<file path="config.mk">
export PLATFORM = ihp-sg13g2
export DESIGN_NAME = parity_frame_fifo2
export DESIGN_NICKNAME = d
export VERILOG_FILES = /design/src/rtl/parity_frame_pkg.sv /design/src/rtl/parity_frame_fifo2.sv
export SDC_FILE = /design/constraint.sdc
export NUM_CORES = 1
export LEC_CHECK = 0
export BUFFER_PORTS_ARGS = -buffer_cell sg13g2_buf_2
export CAP_MARGIN = 20
export CORE_MARGIN = 35
export CORE_UTILIZATION = 49
export CTS_BUF_LIST = sg13g2_buf_4 sg13g2_buf_8
export CTS_CLUSTER_DIAMETER = 80
export DETAILED_ROUTE_END_ITERATION = 16
export GPL_TIMING_DRIVEN = 0
export MAX_ROUTING_LAYER = Metal4
export PLACE_DENSITY = 0.81
export SYNTH_ARGS = -nofsm -noshare
export SYNTH_HDL_FRONTEND = slang
export SYNTH_SLANG_ARGS = --single-unit
</file>
<file path="constraint.sdc">
create_clock -name clk -period 2.85 [get_ports clk]
set_input_delay 0.285 -clock clk [delete_from_list [all_inputs] [get_ports clk]]
set_output_delay 0.285 -clock clk [all_outputs]
set_load 0.01 [all_outputs]
</file>
<file path="src/rtl/parity_frame_pkg.sv">
// Shared parity-framing definitions, common to the transmit-side framer and this receive-side checker.
// Frame layout: parity bit at bit 0, data word in [width:1].
`ifndef PARITY_FRAME_LAYOUT_SVH
`define PARITY_FRAME_LAYOUT_SVH
`define PFC_PAR_BIT  0
`define PFC_DATA_LSB 1
`endif

package parity_frame_pkg;

  localparam logic PAR_EVEN = 1'b0;
  localparam logic PAR_ODD  = 1'b1;

  // Number of FIFO slots in the output stage, and the matching occupancy width.
  localparam int  FIFO_DEPTH = 2;
  localparam int  OCC_W      = 2;

  // Map an integer parity-mode parameter onto the mode constant.
  function automatic logic par_mode(input int odd_parity);
    return (odd_parity != 0) ? PAR_ODD : PAR_EVEN;
  endfunction

endpackage

</file>
<file path="src/rtl/parity_frame_fifo2.sv">
// Generic 2-entry valid/ready FIFO with registered ready/valid; slot 0 is always the head.
module parity_frame_fifo2
  import parity_frame_pkg::*;
#(
  parameter int DW = 9
) (
  input  logic          clk,
  input  logic          rst_n,
  input  logic [DW-1:0] in_data,
  input  logic          in_valid,
  output logic          in_ready,
  output logic [DW-1:0] out_data,
  output logic          out_valid,
  input  logic          out_ready
);

  localparam logic [OCC_W-1:0] OCC_EMPTY = '0;
  localparam logic [OCC_W-1:0] OCC_ONE   = OCC_W'(1);
  localparam logic [OCC_W-1:0] OCC_FULL  = OCC_W'(FIFO_DEPTH);

  logic [OCC_W-1:0] occ_q, occ_d;
  logic [DW-1:0]    mem0_q, mem0_d;
  logic [DW-1:0]    mem1_q, mem1_d;
  logic             room_q, room_d;
  logic             vld_q, vld_d;
  logic             push, pop;

  assign push      = in_valid & in_ready;
  assign pop       = vld_q & out_ready;
  // room_q resets to 1 so ready rises in the very first cycle after reset is released.
  assign in_ready  = room_q & rst_n;
  assign out_valid = vld_q;
  assign out_data  = mem0_q;

  always_comb begin
    occ_d  = occ_q;
    mem0_d = mem0_q;
    mem1_d = mem1_q;
    case ({push, pop})
      2'b10: begin
        if (occ_q == OCC_EMPTY) mem0_d = in_data;
        else                    mem1_d = in_data;
        occ_d = occ_q + OCC_ONE;
      end
      2'b01: begin
        if (occ_q == OCC_FULL) mem0_d = mem1_q;
        occ_d = occ_q - OCC_ONE;
      end
      2'b11: begin
        // Only reachable at occupancy 1: the incoming word replaces the departing head.
        mem0_d = in_data;
      end
      default: ;
    endcase
    room_d = (occ_d != OCC_FULL);
    vld_d  = (occ_d != OCC_EMPTY);
  end

  always_ff @(posedge clk) begin
    if (!rst_n) begin
      occ_q  <= OCC_EMPTY;
      mem0_q <= '0;
      mem1_q <= '0;
      room_q <= 1'b1;
      vld_q  <= 1'b0;
    end else begin
      occ_q  <= occ_d;
      mem0_q <= mem0_d;
      mem1_q <= mem1_d;
      room_q <= room_d;
      vld_q  <= vld_d;
    end
  end

endmodule

</file>
==> impl_metrics.py, run 1 <==
metrics = {
    "run_status": {
        "outcome": "finished clean",
    },
    "place": {
        "portBuffers": 23,
        "dpl.hpwl_mm": 3.22,
        "place.gp.congestion": 0.605,
        "dp.cells": 170,
    },
    "clock_tree": {
        "cts_setup_buffers": 0,
        "clockBufferDepth": 2,
        "htree_levels": 2,
        "clock_latency_ns": 0.19,
        "cts_buffers": 5,
        "cts_sinks": 22,
        "cts_root_buf": "buf_4",
        "clk_pin_slew_ns": 0.04,
        "cts_hold_buf": 0,
        "cts_resized": 0,
        "cts_tree": "built",
    },
    "logic_synthesis": {
        "syn_area_um2": 2020,
        "synth.avg_cell_area_um2": 16.9,
        "seq_area_frac_synth_pct": 53.3,
        "ys_seq_elements": 22,
        "synth_warnings": 1,
        "synth_cells": 120,
        "synth.distinct_cells": 23,
    },
    "sta": {
        "max_freq_mhz": 699,
        "setup_tns_ns": 0,
        "drv_fanout": 0,
        "rsz0062_at_grt": "false",
        "hold_viol_final": 0,
        "fin_worst_skew_ns": 0.00688,
        "tightest_slew_ns": 0.220,
        "min_period_over_period_pct": 50.2,
        "setup_viol": 0,
        "maxSlewViolCount": 0,
        "max_slew_margin_pct": 91.2,
        "period_minus_slack_ns": 1.43,
    },
    "routing": {
        "num_vias": 922,
        "metal3_length_mm": 1.57,
        "ant_nets": 0,
        "first_pass_iters": 4,
        "viasPerCell": 5.21,
        "wl_metal4_um": 120,
        "drcViolationCount": 0,
        "routed_wl_mm": 4.06,
        "wire_per_inst_um": 22.9,
        "drtIter0Drc": 44,
        "wl_metal2_mm": 2.37,
    },
    "layout": {
        "layout_common_cells": "buf_2 (24), inv_1 (22), dfrbpq_1 (22), tiehi (22), o21ai_1 (11)",
        "areaGrowthSynthToFinish_pct": 24.1,
        "fin_nets": 190,
        "final_layout_size_suffix_gt1_share_pct": 19.2,
        "antenna_cells": 0,
        "stdcell_count": 177,
        "layout_commonest_cell": "buf_2",
    },
    "power_and_ir_drop": {
        "seqPwrFrac_pct": 64.4,
        "p_comb_share_pct": 17.4,
        "swShare_pct": 20.6,
        "power.density_nw_per_um2": 296,
        "p_switching_w": 0.000154,
        "internal_power_w": 0.000590,
        "power_leakage_nw": 96.8,
        "pwr-share-clk_pct": 18.2,
        "vdd_ir_drop_max_v": 0.00227,
    },
    "grt": {
        "grt.metal2_usage_pct": 8.50,
        "antenna_found_initial": 0,
        "grt_pass1_wl_mm": 6.29,
        "grt_pass1_vias": 944,
        "track_usage_pct": 4.41,
        "grt.overflow.total": 0,
        "busiest_layer": "Metal2",
        "grt.metal4_usage_pct": 0,
        "use_metal3_pct": 4.65,
        "grt_max_degree": 9,
    },
    "floorplan": {
        "coreArea_um2": 3860,
        "rows": 16,
        "die_w_um": 134,
        "tapCellCount": 0,
        "io_pins": 24,
        "start_util_pct": 52.4,
        "dieArea_um2": 18000,
        "die_h_um": 134,
    },
    "setup_path": {
        "worst_setup_path_start_kind": "primary input",
        "critPathMostFrequentCell": "buf_1",
        "crit_required_ns": 2.57,
        "crit_path_max_incr_delay_ns": 0.19,
        "critical_path_arrival_ns": 1.15,
        "crit_buf_inv": 6,
        "end_kind": "output port",
        "critPathSlowestCell": "buf_1",
        "path_class": "in2out",
        "worstPathMaxFanout": 8,
        "critPathTopFamily": "buffers and inverters",
        "cp_cell_sequence": "buf_2 > buf_1 > buf_1 > buf_1 > buf_1 > and2_1 > buf_2",
    },
    "hold_path": {
        "hp-class": "in2reg",
    },
    "run": {
        "drv_cap": 0,
    },
}
==> path summary, 6_finish.rpt <==
kind	start	to	slack, ns	depth (start not counted)
worst max register to register	room_q	mem1_q[8]	1.54	6
worst min-delay path	in_data[3]	mem1_q[3]	0.27	3
worst max-delay path	rst_n	in_ready	1.42	7
worst min register to register	out_data[3]	out_data[3]	0.30	2
==> worst reg2reg max path: stages, from the launching register on <==
cell	delay [ns]
dfrbpq_1	0.21
nand3_1	0.16
nor3_2	0.24
buf_8	0.13
buf_1	0.17
mux2_1	0.20
and2_1	0.08
==> sequential cells by signal (all words and copies together) (netlist names) <==
signal / flops
mem1_q: 9
occ_q: 2
out_data: 9
out_valid: 1
room_q: 1
==> cell usage after synthesis, drive strengths merged <==
master   n  area share (%)
dfrbpq  22              53
inv     20             5.4
o21ai   11             4.9
and2    10             4.5
a221oi   9             6.5
a21oi    7             3.1
buf      6             3.0
nand2    6             2.2
mux2     5             4.8
nand3    5             2.2
nand2b   4             1.8
nand3b   3             1.9
nor2     3             1.1
and3     2             1.3
nor3     2             1.3
xnor2    2             1.4
a21o     1            0.63
or2      1            0.45
tiehi    1            0.36
==> power groups by stage <==
stage | clock network, W | registers, W | logic, W
after floorplan | 0 | 0.000486 | 0.0000792
after global routing | 0.000150 | 0.000482 | 0.000144
after detailed placement | 0 | 0.000485 | 0.000129
final | 0.000136 | 0.000479 | 0.000129
after CTS | 0.000139 | 0.000479 | 0.000131
after global placement | 0 | 0.000483 | 0.000122
==> kinds of logic after synthesis <==
family	share of synthesized area [%]
AND/OR/NAND/NOR	16.6
AO/OA/AOI/OAI	15.2
buffers and inverters	8.43
flip-flops	53.3
multiplexers	4.75
XOR/XNOR	1.43
other	0.359
==> layout make-up <==
class                      instances  area (um2)
fill                             205        1350
sequential                        22        1080
multi-input combinational         71         767
timing repair buffer              29         252
tie                               22         160
inverter                          20         109
clock buffer                       5        72.6
buffer                             6        61.7
clock inverter                     2        10.9
==> metrics by stage <==
step                      area [um2]  power (W)  worst slack, ns  utilization, %  hold slack [ns]
final                           2510   0.000744             1.42            65.0            0.267
after floorplan                 2180   0.000565             1.78               -            0.276
after global routing            2510   0.000776             1.33            65.0            0.269
after detailed placement        2430   0.000613             1.41            62.9            0.292
after CTS                       2510   0.000749             1.40            65.0            0.265
after global placement          2380   0.000605             1.58            61.7            0.284
==> per-layer routing <==
layer,vias up,share of wire (%)
Metal5,-,0
Metal4,0,3.0
Metal3,29,39
Metal2,380,58
Metal1,513,-
(Power assumes the default switching activity.)
==> run 2, diff against run 1 <==
--- a/config.mk
+++ b/config.mk
@@ -14,7 +14,7 @@
 export DETAILED_ROUTE_END_ITERATION = 16
 export GPL_TIMING_DRIVEN = 0
 export MAX_ROUTING_LAYER = Metal4
-export PLACE_DENSITY = 0.81
+export PLACE_DENSITY = 0.84
 export SYNTH_ARGS = -nofsm -noshare
 export SYNTH_HDL_FRONTEND = slang
 export SYNTH_SLANG_ARGS = --single-unit
==> constraint.sdc (replaced) <==
create_clock -name clk -period 1.3 [get_ports clk]
set_input_delay 0.13 -clock clk [delete_from_list [all_inputs] [get_ports clk]]
set_output_delay 0.13 -clock clk [all_outputs]
set_load 0.01 [all_outputs]
==> impl_metrics.py, run 2 (synthesized netlist as in run 1, its figures left out) <==
metrics = {
    "place": {
        "portBuffers": 23,
        "dpl.hpwl_mm": 3.50,
        "dp.cells": 170,
        "place.gp.congestion": 0.607,
    },
    "power_and_ir_drop": {
        "vdd_ir_drop_max_v": 0.00529,
        "pwr-share-clk_pct": 18.2,
        "swShare_pct": 21.0,
        "seqPwrFrac_pct": 64.1,
        "p_comb_share_pct": 17.7,
        "power.density_nw_per_um2": 648,
        "p_switching_w": 0.000345,
        "power_leakage_nw": 93.5,
        "internal_power_w": 0.00130,
    },
    "layout": {
        "final_layout_size_suffix_gt1_share_pct": 19.6,
        "areaGrowthSynthToFinish_pct": 25.2,
        "final_util_pct": 65.6,
        "fin_nets": 192,
        "antenna_cells": 0,
        "stdcell_count": 179,
        "layout_common_cells": "buf_2 (24), inv_1 (22), dfrbpq_1 (22), tiehi (22), buf_1 (12)",
        "register_area_um2": 1080,
        "fillers": 203,
        "layout_commonest_cell": "buf_2",
        "multi_input_area_um2": 775,
    },
    "sta": {
        "tightest_slew_ns": 0.196,
        "rsz0062_at_grt": "false",
        "drv_fanout": 0,
        "maxSlewViolCount": 0,
        "min_period_over_period_pct": 95.6,
        "setup_viol": 0,
        "hold_ws_ns": 0.127,
        "hold_viol_final": 0,
        "max_slew_margin_pct": 92.2,
        "setup_tns_ns": 0,
        "max_freq_mhz": 804,
        "period_minus_slack_ns": 1.24,
        "fin_worst_skew_ns": 0.00510,
    },
    "routing": {
        "wire_per_inst_um": 24.1,
        "top_layer_used": "Metal4",
        "ant_nets": 0,
        "drcViolationCount": 0,
        "viasPerCell": 5.58,
        "routed_wl_mm": 4.32,
        "drtIter0Drc": 89,
        "num_vias": 999,
        "first_pass_iters": 4,
        "metal3_length_mm": 1.64,
        "wl_metal4_um": 217,
        "wl_metal2_mm": 2.46,
    },
    "hold_path": {
        "min_from": "in_data[4]",
        "hp-class": "in2reg",
        "worstHoldPathCells": 3,
        "whs_endpoint": "mem1_q[4]",
    },
    "grt": {
        "track_usage_pct": 4.53,
        "grt.overflow.total": 0,
        "grt_pass1_wl_mm": 6.41,
        "antenna_found_initial": 0,
        "grt_pass1_vias": 968,
        "grt_max_degree": 9,
    },
    "setup_path": {
        "regToRegEndpoint": "mem1_q[2]",
        "critical_path_arrival_ns": 1.32,
        "crit_required_ns": 1.38,
        "critPathTopFamily": "simple AND/OR/NAND/NOR gates",
        "cp_cell_sequence": "nand3_1 > nor3_2 > buf_8 > buf_1 > mux2_1 > and2_1",
        "regToRegStartpoint": "room_q",
        "path_class": "reg2reg",
        "crit_path_max_incr_delay_ns": 0.22,
        "reg2reg_slack_ns": 0.06,
        "reg2reg_depth": 6,
        "end_kind": "flip-flop",
        "crit_buf_inv": 2,
        "worst_setup_path_start_kind": "flip-flop",
        "critPathSlowestCell": "dfrbpq_1",
        "worstPathMaxFanout": 8,
    },
    "run_status": {
        "outcome": "finished clean",
    },
    "clock_tree": {
        "cts_buffers": 5,
        "cts_hold_buf": 0,
        "clockBufferDepth": 2,
        "cts_sinks": 22,
        "clock_latency_ns": 0.19,
        "clk_pin_slew_ns": 0.05,
        "cts_tree": "built",
        "htree_levels": 2,
        "cts_root_buf": "buf_4",
    },
    "floorplan": {
        "io_pins": 24,
        "tapCellCount": 0,
        "start_util_pct": 52.4,
        "die_h_um": 134,
        "dieArea_um2": 18000,
        "coreArea_um2": 3860,
        "rows": 16,
        "die_w_um": 134,
    },
    "run": {
        "drv_cap": 0,
    },
}
==> run 2: cell types whose count changed in the layout (fill, tap and decap cells not counted) <==
cell / before / now
nor3_1: 1 / 0
buf_1: 10 / 12
nor3_2: 1 / 2
==> run 2: tightest hold or removal path: stages <==
cell	delay, ns
buf_2	0.06
nand2_1	0.03
a21oi_1	0.05
==> run 2: worst max path at each step <==
stage,from,to,slack [ns],depth (start not counted)
finish,room_q,mem1_q[2],0.06,6
global route,room_q,mem1_q[2],0.01,6
CTS,room_q,mem1_q[2],0.01,6
detailed placement,room_q,mem1_q[2],0.02,6
global placement,room_q,mem1_q[8],0.24,5
floorplan,room_q,mem1_q[2],0.32,5
==> run 2: layout make-up <==
| class | instances | area share (%) |
|---|---|---|
| sequential | 22 | 42.6 |
| tie | 22 | 6.30 |
| multi-input combinational | 71 | 30.6 |
| timing repair buffer | 31 | 10.5 |
| inverter | 20 | 4.30 |
| clock inverter | 2 | 0.430 |
| buffer | 6 | 2.44 |
| clock buffer | 5 | 2.87 |
==> run 2: repair_timing <==
item | CTS | global route
setup endpoints to repair | 1 | 3
hold endpoints to repair | 0 | 0
setup buffers | 0 | 2
pin swaps | 1 | 1
resized for setup | 0 | 1
==> run 2: stage by stage <==
stage | instance area, um2 | setup WS (ns) | total power, W
floorplan | 2180 | 0.316 | 0.00124
global placement | 2380 | 0.238 | 0.00132
detailed placement | 2430 | 0.0217 | 0.00135
CTS | 2510 | 0.0119 | 0.00165
global route | 2530 | 0.0103 | 0.00171
finish | 2530 | 0.0566 | 0.00164
==> run 2: metal layers <==
metal   vias to the layer above  GRT usage (%)
Metal1                      517              -
Metal4                        0          0.251
Metal2                      443           8.65
Metal5                        -              -
Metal3                       39           4.65
==> run 2: power by group through the flow <==
stage	Combinational, W	Clock, W	Sequential (W)
detailed placement	0.000285	0	0.00106
global route	0.000318	0.000332	0.00106
CTS	0.000289	0.000307	0.00105
finish	0.000291	0.000299	0.00105
global placement	0.000265	0	0.00106
floorplan	0.000174	0	0.00106
==> run 3, diff against run 2 <==
--- a/config.mk
+++ b/config.mk
@@ -14,7 +14,9 @@
 export DETAILED_ROUTE_END_ITERATION = 16
 export GPL_TIMING_DRIVEN = 0
 export MAX_ROUTING_LAYER = Metal4
-export PLACE_DENSITY = 0.84
+export PLACE_DENSITY = 0.76
+export REMOVE_ABC_BUFFERS = 1
+export SKIP_CTS_REPAIR_TIMING = 1
 export SYNTH_ARGS = -nofsm -noshare
 export SYNTH_HDL_FRONTEND = slang
 export SYNTH_SLANG_ARGS = --single-unit
==> impl_metrics.py, run 3 (synthesized netlist as in run 1, its figures left out) <==
metrics = {
    "routing": {
        "wire_per_inst_um": 22.0,
        "metal3_length_mm": 1.65,
        "routed_wl_mm": 3.83,
        "viasPerCell": 5.09,
        "drcViolationCount": 0,
        "wl_metal2_mm": 2.13,
        "ant_nets": 0,
        "wl_metal4_um": 49,
        "first_pass_iters": 4,
        "num_vias": 886,
        "drtIter0Drc": 53,
    },
    "floorplan": {
        "die_w_um": 134,
        "tapCellCount": 0,
        "io_pins": 24,
        "start_util_pct": 52.4,
        "coreArea_um2": 3860,
        "die_h_um": 134,
        "rows": 16,
        "dieArea_um2": 18000,
    },
    "sta": {
        "setup_ws_ns": 0.0676,
        "fin_worst_skew_ns": 0.00615,
        "tightest_slew_ns": 0.209,
        "min_period_over_period_pct": 94.8,
        "drv_fanout": 0,
        "period_minus_slack_ns": 1.23,
        "hold_viol_final": 0,
        "max_slew_margin_pct": 91.7,
        "max_freq_mhz": 811,
        "maxSlewViolCount": 0,
        "rsz0062_at_grt": "false",
        "setup_viol": 0,
    },
    "clock_tree": {
        "cts_sinks": 22,
        "clk_pin_slew_ns": 0.04,
        "cts_root_buf": "buf_4",
        "cts_buffers": 5,
        "clock_latency_ns": 0.19,
        "htree_levels": 2,
        "clockBufferDepth": 2,
        "cts_tree": "built",
    },
    "grt": {
        "grt_pass1_vias": 945,
        "grt_max_degree": 9,
        "antenna_found_initial": 0,
        "grt_pass1_wl_mm": 5.81,
        "grt.overflow.total": 0,
        "track_usage_pct": 4.11,
    },
    "place": {
        "place_ws_ns": -0.343,
        "dpl.hpwl_mm": 3.05,
        "portBuffers": 23,
        "placed_cell_area_um2": 2380,
        "place.gp.congestion": 0.619,
    },
    "hold_path": {
        "worstHoldPathCells": 2,
        "hp-class": "in2reg",
        "whs_endpoint": "mem1_q[2]",
        "min_from": "rst_n",
    },
    "power_and_ir_drop": {
        "pwr-share-clk_pct": 18.4,
        "power_leakage_nw": 96.1,
        "seqPwrFrac_pct": 64.7,
        "swShare_pct": 20.6,
        "p_switching_w": 0.000334,
        "power.density_nw_per_um2": 654,
        "p_comb_share_pct": 16.9,
        "vdd_ir_drop_max_v": 0.00723,
        "internal_power_w": 0.00129,
    },
    "setup_path": {
        "critical_path_arrival_ns": 1.31,
        "path_class": "in2reg",
        "reg2reg_slack_ns": 0.13,
        "crit_required_ns": 1.38,
        "regToRegEndpoint": "mem1_q[1]",
        "reg2reg_depth": 6,
        "end_kind": "flip-flop",
        "worstPathMaxFanout": 8,
        "regToRegStartpoint": "room_q",
        "worst_setup_path_start_kind": "primary input",
    },
    "run_status": {
        "outcome": "finished clean",
    },
    "layout": {
        "layout_commonest_cell": "buf_2",
        "fin_nets": 187,
        "final_layout_size_suffix_gt1_share_pct": 20.1,
        "final_area_um2": 2480,
        "layout_common_cells": "buf_2 (25), inv_1 (22), dfrbpq_1 (22), tiehi (22), o21ai_1 (11)",
        "areaGrowthSynthToFinish_pct": 22.7,
        "antenna_cells": 0,
    },
    "run": {
        "drv_cap": 0,
    },
}
run 3: cell types whose count changed in the layout (fill, tap and decap cells not counted), sizes merged:
cell / previous run / this run
buf: 42 / 37
run 3: power groups by stage:
stage                     registers [W]  clock network (W)  logic (W)
after floorplan                 0.00106                  0   0.000159
after detailed placement        0.00106                  0   0.000270
after CTS                       0.00105           0.000306   0.000272
final                           0.00105           0.000299   0.000274
after global routing            0.00106           0.000330   0.000309
after global placement          0.00106                  0   0.000255
run 3: cell type report:
type | instances | area, um2
sequential | 22 | 1080
timing repair buffer | 32 | 285
fill | 206 | 1380
clock buffer | 5 | 72.6
clock inverter | 2 | 10.9
multi-input combinational | 71 | 767
tie | 22 | 160
inverter | 20 | 109
run 3: metrics by stage:
step	power [W]	util, %	cells	setup TNS [ns]	hold WS, ns
6_report	0.00162	64.3	174	0	0.109
5_1_grt	0.00169	64.3	174	0	0.101
4_1_cts	0.00163	63.8	173	-0.595	0.104
3_5_place_dp	0.00133	61.7	166	-2.68	0.288
3_3_place_gp	0.00132	60.2	158	-0.363	0.283
2_1_floorplan	0.00122	-	135	0	0.215
run 3: worst max-delay path, cell delays in order:
cell	delay, ns
buf_2	0.07
buf_2	0.12
buf_2	0.14
nand3_1	0.16
nor3_2	0.12
buf_1	0.15
buf_4	0.16
mux2_2	0.18
and2_1	0.08
run 3: worst max path at each step:
stage / cells past startpoint / from / slack (ns) / endpoint
global placement: 5 / rst_n / -0.08 / mem1_q[1]
finish: 9 / rst_n / 0.07 / mem1_q[1]
global route: 9 / rst_n / 0.009 / mem1_q[1]
detailed placement: 9 / rst_n / -0.34 / mem1_q[1]
floorplan: 4 / room_q / 0.25 / mem1_q[0]
CTS: 9 / rst_n / -0.14 / mem1_q[1]
run 3: routing by layer:
layer / track usage, % / share of wire (%)
Metal5: - / 0
Metal4: 0 / 1.3
Metal2: 7.26 / 56
Metal3: 4.85 / 43
